[src/rtl/receive_pcs.sv]
// receive_pcs: 1000BASE-X style receive PCS.
// Tracks the idle / start / data / end-of-packet sequence of 10-bit
// code-groups from the synchronizer and produces registered GMII-style
// RXD / RX_DV / RX_ER / receiving.  Code-group to octet decoding is done
// externally (dec_data / dec_valid arrive in the same cycle as SUDI).
// Optional feature: define RX_ERR_CNT_EN to add the saturating 8-bit
// receive-error counter output rx_err_cnt.
module receive_pcs #(
  parameter logic [7:0] SFD_BYTE = 8'h55
) (
  input  logic       rx_clk,
  input  logic       mr_main_reset,
  input  logic [9:0] SUDI,
  input  logic       rx_even,
  input  logic       code_sync_status,
  input  logic [7:0] dec_data,
  input  logic       dec_valid,
  output logic [7:0] RXD,
  output logic       RX_DV,
  output logic       RX_ER,
  output logic       receiving
`ifdef RX_ERR_CNT_EN
  ,
  output logic [7:0] rx_err_cnt
`endif
);

  // Special code-groups, both running disparities (bit9 = a ... bit0 = j).
  localparam logic [9:0] K285_N = 10'b0011111010;
  localparam logic [9:0] K285_P = 10'b1100000101;
  localparam logic [9:0] D162_N = 10'b0110110101;
  localparam logic [9:0] D162_P = 10'b1001000101;
  localparam logic [9:0] S_N    = 10'b1101101000;
  localparam logic [9:0] S_P    = 10'b0010010111;
  localparam logic [9:0] T_N    = 10'b1011101000;
  localparam logic [9:0] T_P    = 10'b0100010111;
  localparam logic [9:0] R_N    = 10'b1110101000;
  localparam logic [9:0] R_P    = 10'b0001010111;

  typedef enum logic [2:0] {
    LINK_FAILED,
    WAIT_FOR_K,
    RX_K,
    IDLE_D,
    RECEIVE,
    TRI,
    EPD_R
  } state_e;

  state_e     state_q, state_d;
  logic [7:0] rxd_q, rxd_d;
  logic       dv_q, dv_d;
  logic       er_q, er_d;
  logic       recv_q, recv_d;

  logic is_k285, is_d162, is_s, is_t, is_r, k_even;

  // Classify the current code-group; a comma only counts on an even position.
  always_comb begin
    is_k285 = (SUDI == K285_N) || (SUDI == K285_P);
    is_d162 = (SUDI == D162_N) || (SUDI == D162_P);
    is_s    = (SUDI == S_N)    || (SUDI == S_P);
    is_t    = (SUDI == T_N)    || (SUDI == T_P);
    is_r    = (SUDI == R_N)    || (SUDI == R_P);
    k_even  = is_k285 && rx_even;
  end

  // Next state and next output values; everything idles unless a state says otherwise.
  always_comb begin
    state_d = state_q;
    rxd_d   = 8'h00;
    dv_d    = 1'b0;
    er_d    = 1'b0;
    recv_d  = 1'b0;
    if (!code_sync_status) begin
      // Loss of sync abandons everything silently: no error flag.
      state_d = LINK_FAILED;
    end else begin
      case (state_q)
        LINK_FAILED: begin
          state_d = WAIT_FOR_K;
        end
        WAIT_FOR_K: begin
          if (k_even) state_d = RX_K;
        end
        RX_K: begin
          if (is_d162) state_d = IDLE_D;
          else         state_d = WAIT_FOR_K;
        end
        IDLE_D: begin
          if (k_even) begin
            state_d = RX_K;
          end else if (is_s) begin
            state_d = RECEIVE;
            rxd_d   = SFD_BYTE;
            dv_d    = 1'b1;
            recv_d  = 1'b1;
          end else begin
            state_d = WAIT_FOR_K;
          end
        end
        RECEIVE: begin
          recv_d = 1'b1;
          if (is_t) begin
            // End of packet; receiving stays up until the /R/ check in TRI.
            state_d = TRI;
          end else if (k_even) begin
            // Comma inside a frame: frame cut short, flag it and resync on idle.
            state_d = RX_K;
            rxd_d   = dec_data;
            dv_d    = 1'b1;
            er_d    = 1'b1;
            recv_d  = 1'b0;
          end else if (dec_valid) begin
            rxd_d = dec_data;
            dv_d  = 1'b1;
          end else begin
            // Corrupt code-group: keep the frame open, mark this octet bad.
            rxd_d = dec_data;
            dv_d  = 1'b1;
            er_d  = 1'b1;
          end
        end
        TRI: begin
          if (is_r) begin
            state_d = EPD_R;
          end else begin
            state_d = WAIT_FOR_K;
            er_d    = 1'b1;
          end
        end
        EPD_R: begin
          if (k_even)    state_d = RX_K;
          else if (is_r) state_d = EPD_R;
          else           state_d = WAIT_FOR_K;
        end
        default: begin
          state_d = LINK_FAILED;
        end
      endcase
    end
  end

  // State and output registers; reset drops any frame in progress immediately.
  always_ff @(posedge rx_clk or negedge mr_main_reset) begin
    if (!mr_main_reset) begin
      state_q <= LINK_FAILED;
      rxd_q   <= 8'h00;
      dv_q    <= 1'b0;
      er_q    <= 1'b0;
      recv_q  <= 1'b0;
    end else begin
      state_q <= state_d;
      rxd_q   <= rxd_d;
      dv_q    <= dv_d;
      er_q    <= er_d;
      recv_q  <= recv_d;
    end
  end

  assign RXD       = rxd_q;
  assign RX_DV     = dv_q;
  assign RX_ER     = er_q;
  assign receiving = recv_q;

`ifdef RX_ERR_CNT_EN
  logic [7:0] err_cnt_q, err_cnt_d;

  function automatic logic [7:0] sat_inc(input logic [7:0] v);
    return (v == 8'hFF) ? v : v + 8'd1;
  endfunction

  // Count one per cycle in which RX_ER is registered high; the count sticks at 255.
  always_comb begin
    err_cnt_d = err_cnt_q;
    if (er_d) err_cnt_d = sat_inc(err_cnt_q);
  end

  // Error counter register; only reset clears it.
  always_ff @(posedge rx_clk or negedge mr_main_reset) begin
    if (!mr_main_reset) err_cnt_q <= 8'h00;
    else                err_cnt_q <= err_cnt_d;
  end

  assign rx_err_cnt = err_cnt_q;
`endif

endmodule

[config.mk]
export PLATFORM = asap7
export DESIGN_NAME = receive_pcs
export DESIGN_NICKNAME = d
export VERILOG_FILES = /design/src/rtl/receive_pcs.sv
export SDC_FILE = /design/constraint.sdc
export NUM_CORES = 1
export LEC_CHECK = 0
export BUFFER_PORTS_ARGS = -buffer_cell BUFx2_ASAP7_75t_R
export CAP_MARGIN = 15
export CORE_MARGIN = 0.5
export CORE_UTILIZATION = 37
export CORNER = BC
export DETAILED_ROUTE_END_ITERATION = 7
export GPL_TIMING_DRIVEN = 0
export MAX_ROUTING_LAYER = M5
export SYNTH_ARGS = -nofsm -noshare
export SYNTH_HDL_FRONTEND = slang
export SYNTH_SLANG_ARGS = --single-unit
[constraint.sdc]
# times in ps, capacitances in fF
create_clock -name rx_clk -period 190 [get_ports rx_clk]
set_clock_uncertainty 10 [all_clocks]
set_input_delay 9.5 -clock rx_clk [delete_from_list [all_inputs] [get_ports rx_clk]]
set_output_delay 9.5 -clock rx_clk [all_outputs]
set_load 3 [all_outputs]
==> impl_metrics.ini, run 1 <==
[cts]
path_clk_slew_ps = 17
cts_root_buffer = BUFx2
clock-sinks = 14
cts_tree = done
clk-insertion-delay-late_ps = 30
cts.htree.levels = 1
cts_buffers = 3
ctsLongestPathBuffers = 2

[yosys]
synth_warnings = 1
yosysTopAreaCellShare = 0.3737
synth.area.top_cells = DFFASRHQNx1, INVx1, AND3x1
synth.avg_cell_area_sq_um = 0.1224
synth_area_sq_um = 14.20
synth_most_common_cell = INVx1
yosysSeqAreaShare = 0.3737
synth_cell_types = 29
synth-seq-cells = 14
synth_area_leader_cell = DFFASRHQNx1
netlist_instances = 116
synthArstFlopShare = 1.000
synthTopCellsByCount = INVx1, DFFASRHQNx1, AND3x1, AO21x1, AND4x1
synthFlopType = DFFASRHQNx1

[setup_path]
crit_chain = BUFx2 > INVx1 > AND3x2 > OA21x2 > OA211x2 > BUFx6f > AO21x2
crit_path_start_kind = flip-flop
arrival_ps = 194
worstSetupPathType = reg -> reg
worst_setup_path_end_kind = flip-flop
cp_slowest_cell = DFFASRHQNx1
crit_path_max_incr_delay_ps = 40
required_ps = 199
critPathMaxFanout = 7

[sta]
hold_violations = 0
rsz0062_at_grt = no
finalSetupViolations = 0
fin_tns_setup_ps = 0
worstMarginPinSlew_ps = 42.92
max_freq_ghz = 5.401
min_period_over_period = 0.9744
max_slew_margin = 0.8659
maxSlewViolCount = 0
fin_hold_ws_ps = 0.9722
min_period_ps = 185.1

[routing]
drcViolationCount = 0
vias = 1288
routed_wl_um = 287
wl_per_cell_um = 1.237
antenna_left = 0
dr.pass1.iters = 4
via_per_inst = 5.552
drtIter0Drc = 19

[final_layout]
area.growth.synth_to_final_pct = 44.46
fin_nets = 212
layoutNonFillerInstCount = 232
drive_above_1_share = 0.4521
fill_cells = 226
antennaDiodeCount = 0
fin_area_sq_um = 20.51
utilization = 0.5660

[placement]
post-dp-hpwl_um = 232.1
placed_area_sq_um = 18.46
place.gp.congestion = 0.5272
dp.cells = 206
placement.io_buffers = 33

[pwr]
p_leak_uw = 0.01087
power.share.combinational = 0.239
p_int_uw = 127.4
pwr_density_cell_nw_per_um2 = 9048
p_clk_frac = 0.429
seqPwrFrac = 0.333
switching_share = 0.3134
ir_worst_vdd_uv = 2557
p_sw_uw = 58.16

[min_path]
min_path_type = in -> reg

[floorplanning]
die_height_um = 7.195
fp.coreArea_sq_um = 36.25
start_util = 0.3918
die-area_sq_um = 51.77
rows = 22
die_x_um = 7.195
io_pins = 34

[job]
cap_violations = 0

[grt]
grt_max_degree = 15
grt_first_pass_wirelength_um = 494
grt_pass1_vias = 1289
grt.overflow.total = 0
track_usage = 0.09782

[outcome]
status = finished, final reports clean
[cell usage in the layout (no fill, tap or decap)]
master,instances
BUFx6f,1
OA31x2,2
AND3x1,7
AND2x2,5
AO21x2,1
BUFx2,58
AO22x1,1
AO221x1,1
OAI21x1,1
XOR2x2,1
DFFASRHQNx1,14
BUFx8,1
OR2x2,2
AND3x2,2
NAND2x1,5
AOI21x1,1
OA21x2,3
OR5x1,5
AO21x1,7
NOR3x1,1
OA211x2,3
OR3x1,5
INVx1,27
OA33x2,2
OR4x1,5
NOR2x1,2
AND5x1,1
OR3x2,1
INVx3,1
BUFx3,2
AND4x1,6
TIEHIx1,14
[final timing paths]
kind	startpoint	endpoint	slack, ps	cells after the start
worst max-delay path	state_q[0]$_DFF_PN0_	state_q[2]$_DFF_PN0_	5	7
worst min-delay path	code_sync_status	state_q[1]$_DFF_PN0_	1	3
min in group asynchronous	mr_main_reset	RX_DV$_DFF_PN0_	4	4
max in group asynchronous	mr_main_reset	state_q[0]$_DFF_PN0_	155	4
worst max register to register	state_q[0]$_DFF_PN0_	state_q[2]$_DFF_PN0_	5	7
worst min register to register	state_q[2]$_DFF_PN0_	state_q[2]$_DFF_PN0_	59	3
[metal layers]
layer	GRT usage	share of wire	vias to the layer above	routed length [um]
M3	0.1713	0.53	72	152
M5	0.04049	0.052	0	15
M4	0.004975	0.052	17	15
M6	-	0	0	0
M7	-	0	-	0
M1	-	-	537	-
M2	0.1467	0.36	662	104
[area by class of cell]
class | count | area, sq um | area share
tie cells | 14 | 0.6124 | 0.02985
repair buffers | 55 | 4.024 | 0.1962
plain buffers | 3 | 0.3062 | 0.01493
inverters | 28 | 1.254 | 0.06112
well taps | 44 | 1.283 | 0.06254
multi-input cells | 70 | 7.334 | 0.3575
flip-flops and latches | 14 | 5.307 | 0.2587
clock buffers | 4 | 0.3937 | 0.01919
[through the flow]
stage               setup slack [ps]  total power (uW)
global route                 0.07103             191.4
CTS                            2.280             187.0
floorplan                      11.30             79.22
finish                         4.865             185.6
global placement              -8.407             97.86
detailed placement            -9.457             98.28
[power by group through the flow]
stage	registers (uW)	clock network, uW	logic [uW]
CTS	61.8	81.2	44.0
global route	61.7	83.6	46.2
detailed placement	63.7	0	34.6
floorplan	63.7	0	15.6
finish	61.8	79.6	44.3
global placement	63.7	0	34.2
[sequential cells by signal, summed over array words and instances (netlist names)]
signal     count
RXD            8
state_q        3
RX_DV          1
RX_ER          1
receiving      1
[cells by family (layout without fill, tap and decap cells)]
logic type / after synthesis / after routing / synth area share
other: 1 / 14 / 0.003080
flip-flops: 14 / 14 / 0.3737
AO/OA/AOI/OAI: 22 / 22 / 0.1838
buffers and inverters: 31 / 90 / 0.1088
XOR/XNOR: 1 / 1 / 0.01129
AND/OR/NAND/NOR: 47 / 47 / 0.3193
[timing repair]
item | CTS | global route
endpoints found under the hold margin | 26 | 0
endpoints found under the setup margin | 1 | 10
pin swaps | 0 | 0
setup buffers | 0 | 1
hold buffers | 21 | 0
resized for setup | 2 | 1
[critical path: cells and delay by family (launching register included)]
family | cells | cell delay (ps)
flops | 1 | 40
simple gates | 1 | 26
compound gates | 3 | 48
buf+inv | 3 | 48
No activity file was read; power rests on OpenSTA's default activity.
==> inputs of run 2 (changes only) <==
--- a/config.mk
+++ b/config.mk
@@ -13,6 +13,7 @@
 export DETAILED_ROUTE_END_ITERATION = 7
 export GPL_TIMING_DRIVEN = 0
 export MAX_ROUTING_LAYER = M5
+export SETUP_SLACK_MARGIN = 40.0
 export SYNTH_ARGS = -nofsm -noshare
 export SYNTH_HDL_FRONTEND = slang
 export SYNTH_SLANG_ARGS = --single-unit
==> impl_metrics.ini, run 2 (same netlist as run 1, synthesis figures left out) <==
[setup_path]
r2r_cells = 7
crit_path_max_incr_delay_ps = 44
worst-path-buf-inv = 3
r2r-start = state_q[1]$_DFF_PN0_
critPathMaxFanout = 7
required_ps = 200
crit_path_end = state_q[2]$_DFF_PN0_
crit_start = state_q[1]$_DFF_PN0_
worstSetupPathType = reg -> reg
cp_slowest_cell = DFFASRHQNx1
reg2reg_to = state_q[2]$_DFF_PN0_
critPathTopFamily = compound AO/OA/AOI/OAI gates
worst_setup_path_end_kind = flip-flop
crit_chain = BUFx6f > INVx3 > AND3x4 > OA21x2 > OA211x2 > BUFx6f > AO21x2
arrival_ps = 184
rrSetupSlack_ps = 16
crit_top_cell = BUFx6f
cp.depth = 7
crit_path_start_kind = flip-flop

[floorplanning]
fp.coreArea_sq_um = 36.25
start_util = 0.3918
die_x_um = 7.195
io_pins = 34
die_height_um = 7.195
rows = 22
die-area_sq_um = 51.77

[cts]
cts.htree.levels = 1
cts_buffers = 3
cts_root_buffer = BUFx2
clk-insertion-delay-late_ps = 31
clock-sinks = 14
ctsLongestPathBuffers = 2
cts_tree = done
path_clk_slew_ps = 18

[min_path]
holdCritStartpoint = code_sync_status
min_path_type = in -> reg

[final_layout]
area.growth.synth_to_final_pct = 54.41
largest_reg_flops = 8
final_common_cell = BUFx2
fin_nets = 219
utilization = 0.6050
drive_above_1_share = 0.4974
layout_common_cells = BUFx2, INVx1, DFFASRHQNx1, TIEHIx1, AO21x1
antennaDiodeCount = 0

[grt]
grt_first_pass_wirelength_um = 515
grt_max_degree = 15
grt_pass1_vias = 1296
grt.overflow.total = 0
track_usage = 0.1040

[outcome]
status = finished, final reports clean

[routing]
dr.pass1.iters = 2
drcViolationCount = 0
vias = 1341
via_per_inst = 5.611
routed_wl_um = 303
drtIter0Drc = 14
antenna_left = 0
wl_per_cell_um = 1.268

[sta]
min_period_ps = 174.0
min_period_over_period = 0.9157
hold_violations = 0
finalSetupViolations = 0
max_slew_margin = 0.8651
rsz0062_at_grt = yes
worstMarginPinSlew_ps = 43.16
max_freq_ghz = 5.747
maxSlewViolCount = 0
fin_hold_ws_ps = 2.270

[placement]
placement.io_buffers = 33
post-dp-hpwl_um = 229.4
place.gp.congestion = 0.5329

[pwr]
ir_worst_vdd_uv = 3224
pwr_density_cell_nw_per_um2 = 8600
p_leak_uw = 0.01256

[job]
cap_violations = 0
[run 2: what timing repair did]
action | in CTS | in global routing
endpoints found under the setup margin | 14 | 14
endpoints found under the hold margin | 26 | 0
gates resized for setup | 7 | 0
pin swaps | 2 | 1
setup buffers | 6 | 1
hold buffers | 21 | 0
cloned | 1 | 0
[run 2: metrics by stage]
stage,TNS [ps],cell area [sq um],instances,setup WS [ps],power (uW)
floorplan,0,15.08,129,21.58,79.63
global placement,-11.92,18.76,206,-9.340,98.29
detailed placement,-11.84,18.76,206,-9.038,98.69
CTS,0,21.84,238,16.38,189.6
global route,0,21.93,239,13.06,194.4
finish,0,21.93,239,16.01,188.6
[run 2: power by group]
part	internal, uW	switching, uW	leakage [uW]
registers	61.7	0.118	0.00141
clock network	44.8	35.2	0.000283
logic	22.6	24.1	0.0109
[run 2: final cells by class]
| type | instances | area (sq um) |
|---|---|---|
| clock buffer | 4 | 0.3937 |
| timing repair buffer | 61 | 4.666 |
| sequential | 14 | 5.307 |
| tap | 44 | 1.283 |
| multi-input combinational | 71 | 7.975 |
| tie | 14 | 0.6124 |
| fill | 197 | 14.32 |
| inverter | 28 | 1.312 |
| buffer | 3 | 0.3791 |
[run 2: how the worst min path moves through the flow]
stage	slack, ps	end	cells past startpoint
after detailed placement	4	state_q[0]$_DFF_PN0_	1
after CTS	2	RXD[3]$_DFF_PN0_	4
after global routing	2	RXD[7]$_DFF_PN0_	4
after global placement	4	state_q[1]$_DFF_PN0_	1
final	2	state_q[0]$_DFF_PN0_	3
after floorplan	-17	RXD[0]$_DFF_PN0_	0
[run 2: metal layers]
metal / vias to the layer above / global-route usage / wire length (um)
M2: 705 / 0.1597 / 112
M3: 62 / 0.1739 / 158
M1: 553 / - / -
M4: 21 / 0.02488 / 16
M7: - / - / 0
M6: 0 / - / 0
M5: 0 / 0.02905 / 16
[run 2: worst reg2reg max path, delay by kind of cell, from the launching register on]
| family | cells | stage delay (ps) |
|---|---|---|
| and+or+nand+nor | 1 | 21 |
| AOI/OAI and AO/OA | 3 | 50 |
| DFF | 1 | 44 |
| buffers and inverters | 3 | 38 |
==> inputs of run 3 (changes only) <==
==> constraint.sdc (replaced) <==
# times in ps, capacitances in fF
create_clock -name rx_clk -period 190 [get_ports rx_clk]
set_clock_uncertainty 10 [all_clocks]
set_input_delay 19 -clock rx_clk [delete_from_list [all_inputs] [get_ports rx_clk]]
set_output_delay 19 -clock rx_clk [all_outputs]
set_load 3 [all_outputs]
==> impl_metrics.ini, run 3 (same netlist as run 1, synthesis figures left out) <==
[final_layout]
antennaDiodeCount = 0
largest_reg_flops = 8
area.growth.synth_to_final_pct = 53.59
layout_common_cells = BUFx2, INVx1, DFFASRHQNx1, TIEHIx1, AO21x1
drive_above_1_share = 0.4974
fin_nets = 215
final_common_cell = BUFx2

[pwr]
switching_share = 0.3223
pwr_density_cell_nw_per_um2 = 8668
p_int_uw = 128.1
total_power_uw = 189.1
p_clk_frac = 0.428
seqPwrFrac = 0.327
power.share.combinational = 0.245
p_leak_uw = 0.01258
p_sw_uw = 60.94
ir_worst_vdd_uv = 2914

[cts]
clock-sinks = 14
cts_buffers = 3
clk-insertion-delay-late_ps = 31
cts_tree = done
path_clk_slew_ps = 19
cts_root_buffer = BUFx2
cts.htree.levels = 1
ctsLongestPathBuffers = 2

[setup_path]
worst_setup_path_end_kind = flip-flop
arrival_ps = 183
critPathTopFamily = flip-flops
crit_path_max_incr_delay_ps = 60
cp_slowest_cell = DFFASRHQNx1
crit_top_cell = AND3x1
cp.depth = 5
worstSetupPathType = reg -> reg
r2r_cells = 5
crit_chain = INVx2 > AND3x1 > AND3x1 > AO221x1 > OA31x2
required_ps = 200
crit_path_start_kind = flip-flop
worst-path-buf-inv = 1
critPathMaxFanout = 6

[routing]
antenna_left = 0
wl_per_cell_um = 1.298
routed_wl_um = 305
via_per_inst = 5.626
drtIter0Drc = 25
drcViolationCount = 0
dr.pass1.iters = 4
vias = 1322

[floorplanning]
die_height_um = 7.195
rows = 22
fp.coreArea_sq_um = 36.25
io_pins = 34
die-area_sq_um = 51.77
start_util = 0.3918
die_x_um = 7.195

[job]
cap_violations = 0

[sta]
min_period_over_period = 0.9143
max_slew_margin = 0.8581
finalSetupViolations = 0
rsz0062_at_grt = yes
hold_violations = 0
max_freq_ghz = 5.756
worstMarginPinSlew_ps = 45.41
min_period_ps = 173.7
fin_ws_ps = 16.28
maxSlewViolCount = 0

[placement]
post-dp-hpwl_um = 234.8
place_ws_ps = -17.53
place.gp.congestion = 0.5281
placement.io_buffers = 33

[grt]
grt.overflow.total = 0
grt_first_pass_wirelength_um = 516
grt_pass1_vias = 1283
track_usage = 0.1044
grt_max_degree = 15

[outcome]
status = finished, final reports clean

[min_path]
min_path_type = in -> async
## run 3: cell types whose count changed in the layout (fill, tap and decap cells not counted), sizes merged
cell,previous run,this run
BUF,68,64
## run 3: routing by layer
| layer | global-route usage | wire [um] | vias to the layer above |
|---|---|---|---|
| M6 | - | 0 | 0 |
| M4 | 0.01824 | 14 | 21 |
| M2 | 0.1644 | 112 | 692 |
| M3 | 0.1751 | 160 | 64 |
| M7 | - | 0 | - |
| M5 | 0.03081 | 17 | 0 |
| M1 | - | - | 545 |
## run 3: final timing paths
check,startpoint,endpoint,slack (ps)
max,state_q[2]$_DFF_PN0_,state_q[0]$_DFF_PN0_,16
min,mr_main_reset,RXD[6]$_DFF_PN0_,3
max reg2reg,state_q[2]$_DFF_PN0_,state_q[0]$_DFF_PN0_,16
min reg2reg,state_q[2]$_DFF_PN0_,state_q[2]$_DFF_PN0_,70
max in group asynchronous,mr_main_reset,RX_DV$_DFF_PN0_,157
min in group rx_clk,dec_data[7],RXD[7]$_DFF_PN0_,9
## run 3: repair_timing
action / CTS / global route
pin swaps: 2 / 1
setup endpoints to repair: 14 / 14
hold buffers: 19 / 0
cloned: 1 / 0
setup buffers: 4 / 1
hold endpoints to repair: 23 / 0
gates resized for setup: 5 / 0
## run 3: through the flow
stage          TNS (ps)  utilization  hold WS [ps]  cells  area, sq um
2_1_floorplan         0            -        -7.904    129        15.53
3_3_place_gp     -49.80       0.5302         13.10    206        19.22
3_5_place_dp     -55.40       0.5302         13.44    206        19.22
4_1_cts               0       0.5994         3.078    234        21.72
5_1_grt               0       0.6018         3.431    235        21.81
6_report              0       0.6018         2.837    235        21.81
## run 3: power by group through the flow
stage	combinational [uW]	clock, uW	sequential, uW
2_1_floorplan	16.3	0	63.7
3_3_place_gp	36.0	0	63.7
3_5_place_dp	36.4	0	63.7
4_1_cts	46.2	81.8	61.8
5_1_grt	48.7	84.9	61.7
6_report	46.4	80.9	61.8
## run 3: tightest hold or removal path: stages
cell,delay [ps]
BUFx2,10
BUFx2,12
BUFx2,26
## run 3: cell type report
| type | instances | area [sq um] |
|---|---|---|
| fill | 232 | 14.43 |
| multi-input combinational | 71 | 8.106 |
| sequential | 14 | 5.307 |
| timing repair buffer | 57 | 4.330 |
| inverter | 28 | 1.400 |
| tap | 44 | 1.283 |
| tie | 14 | 0.6124 |
| clock buffer | 4 | 0.3937 |
| buffer | 3 | 0.3791 |
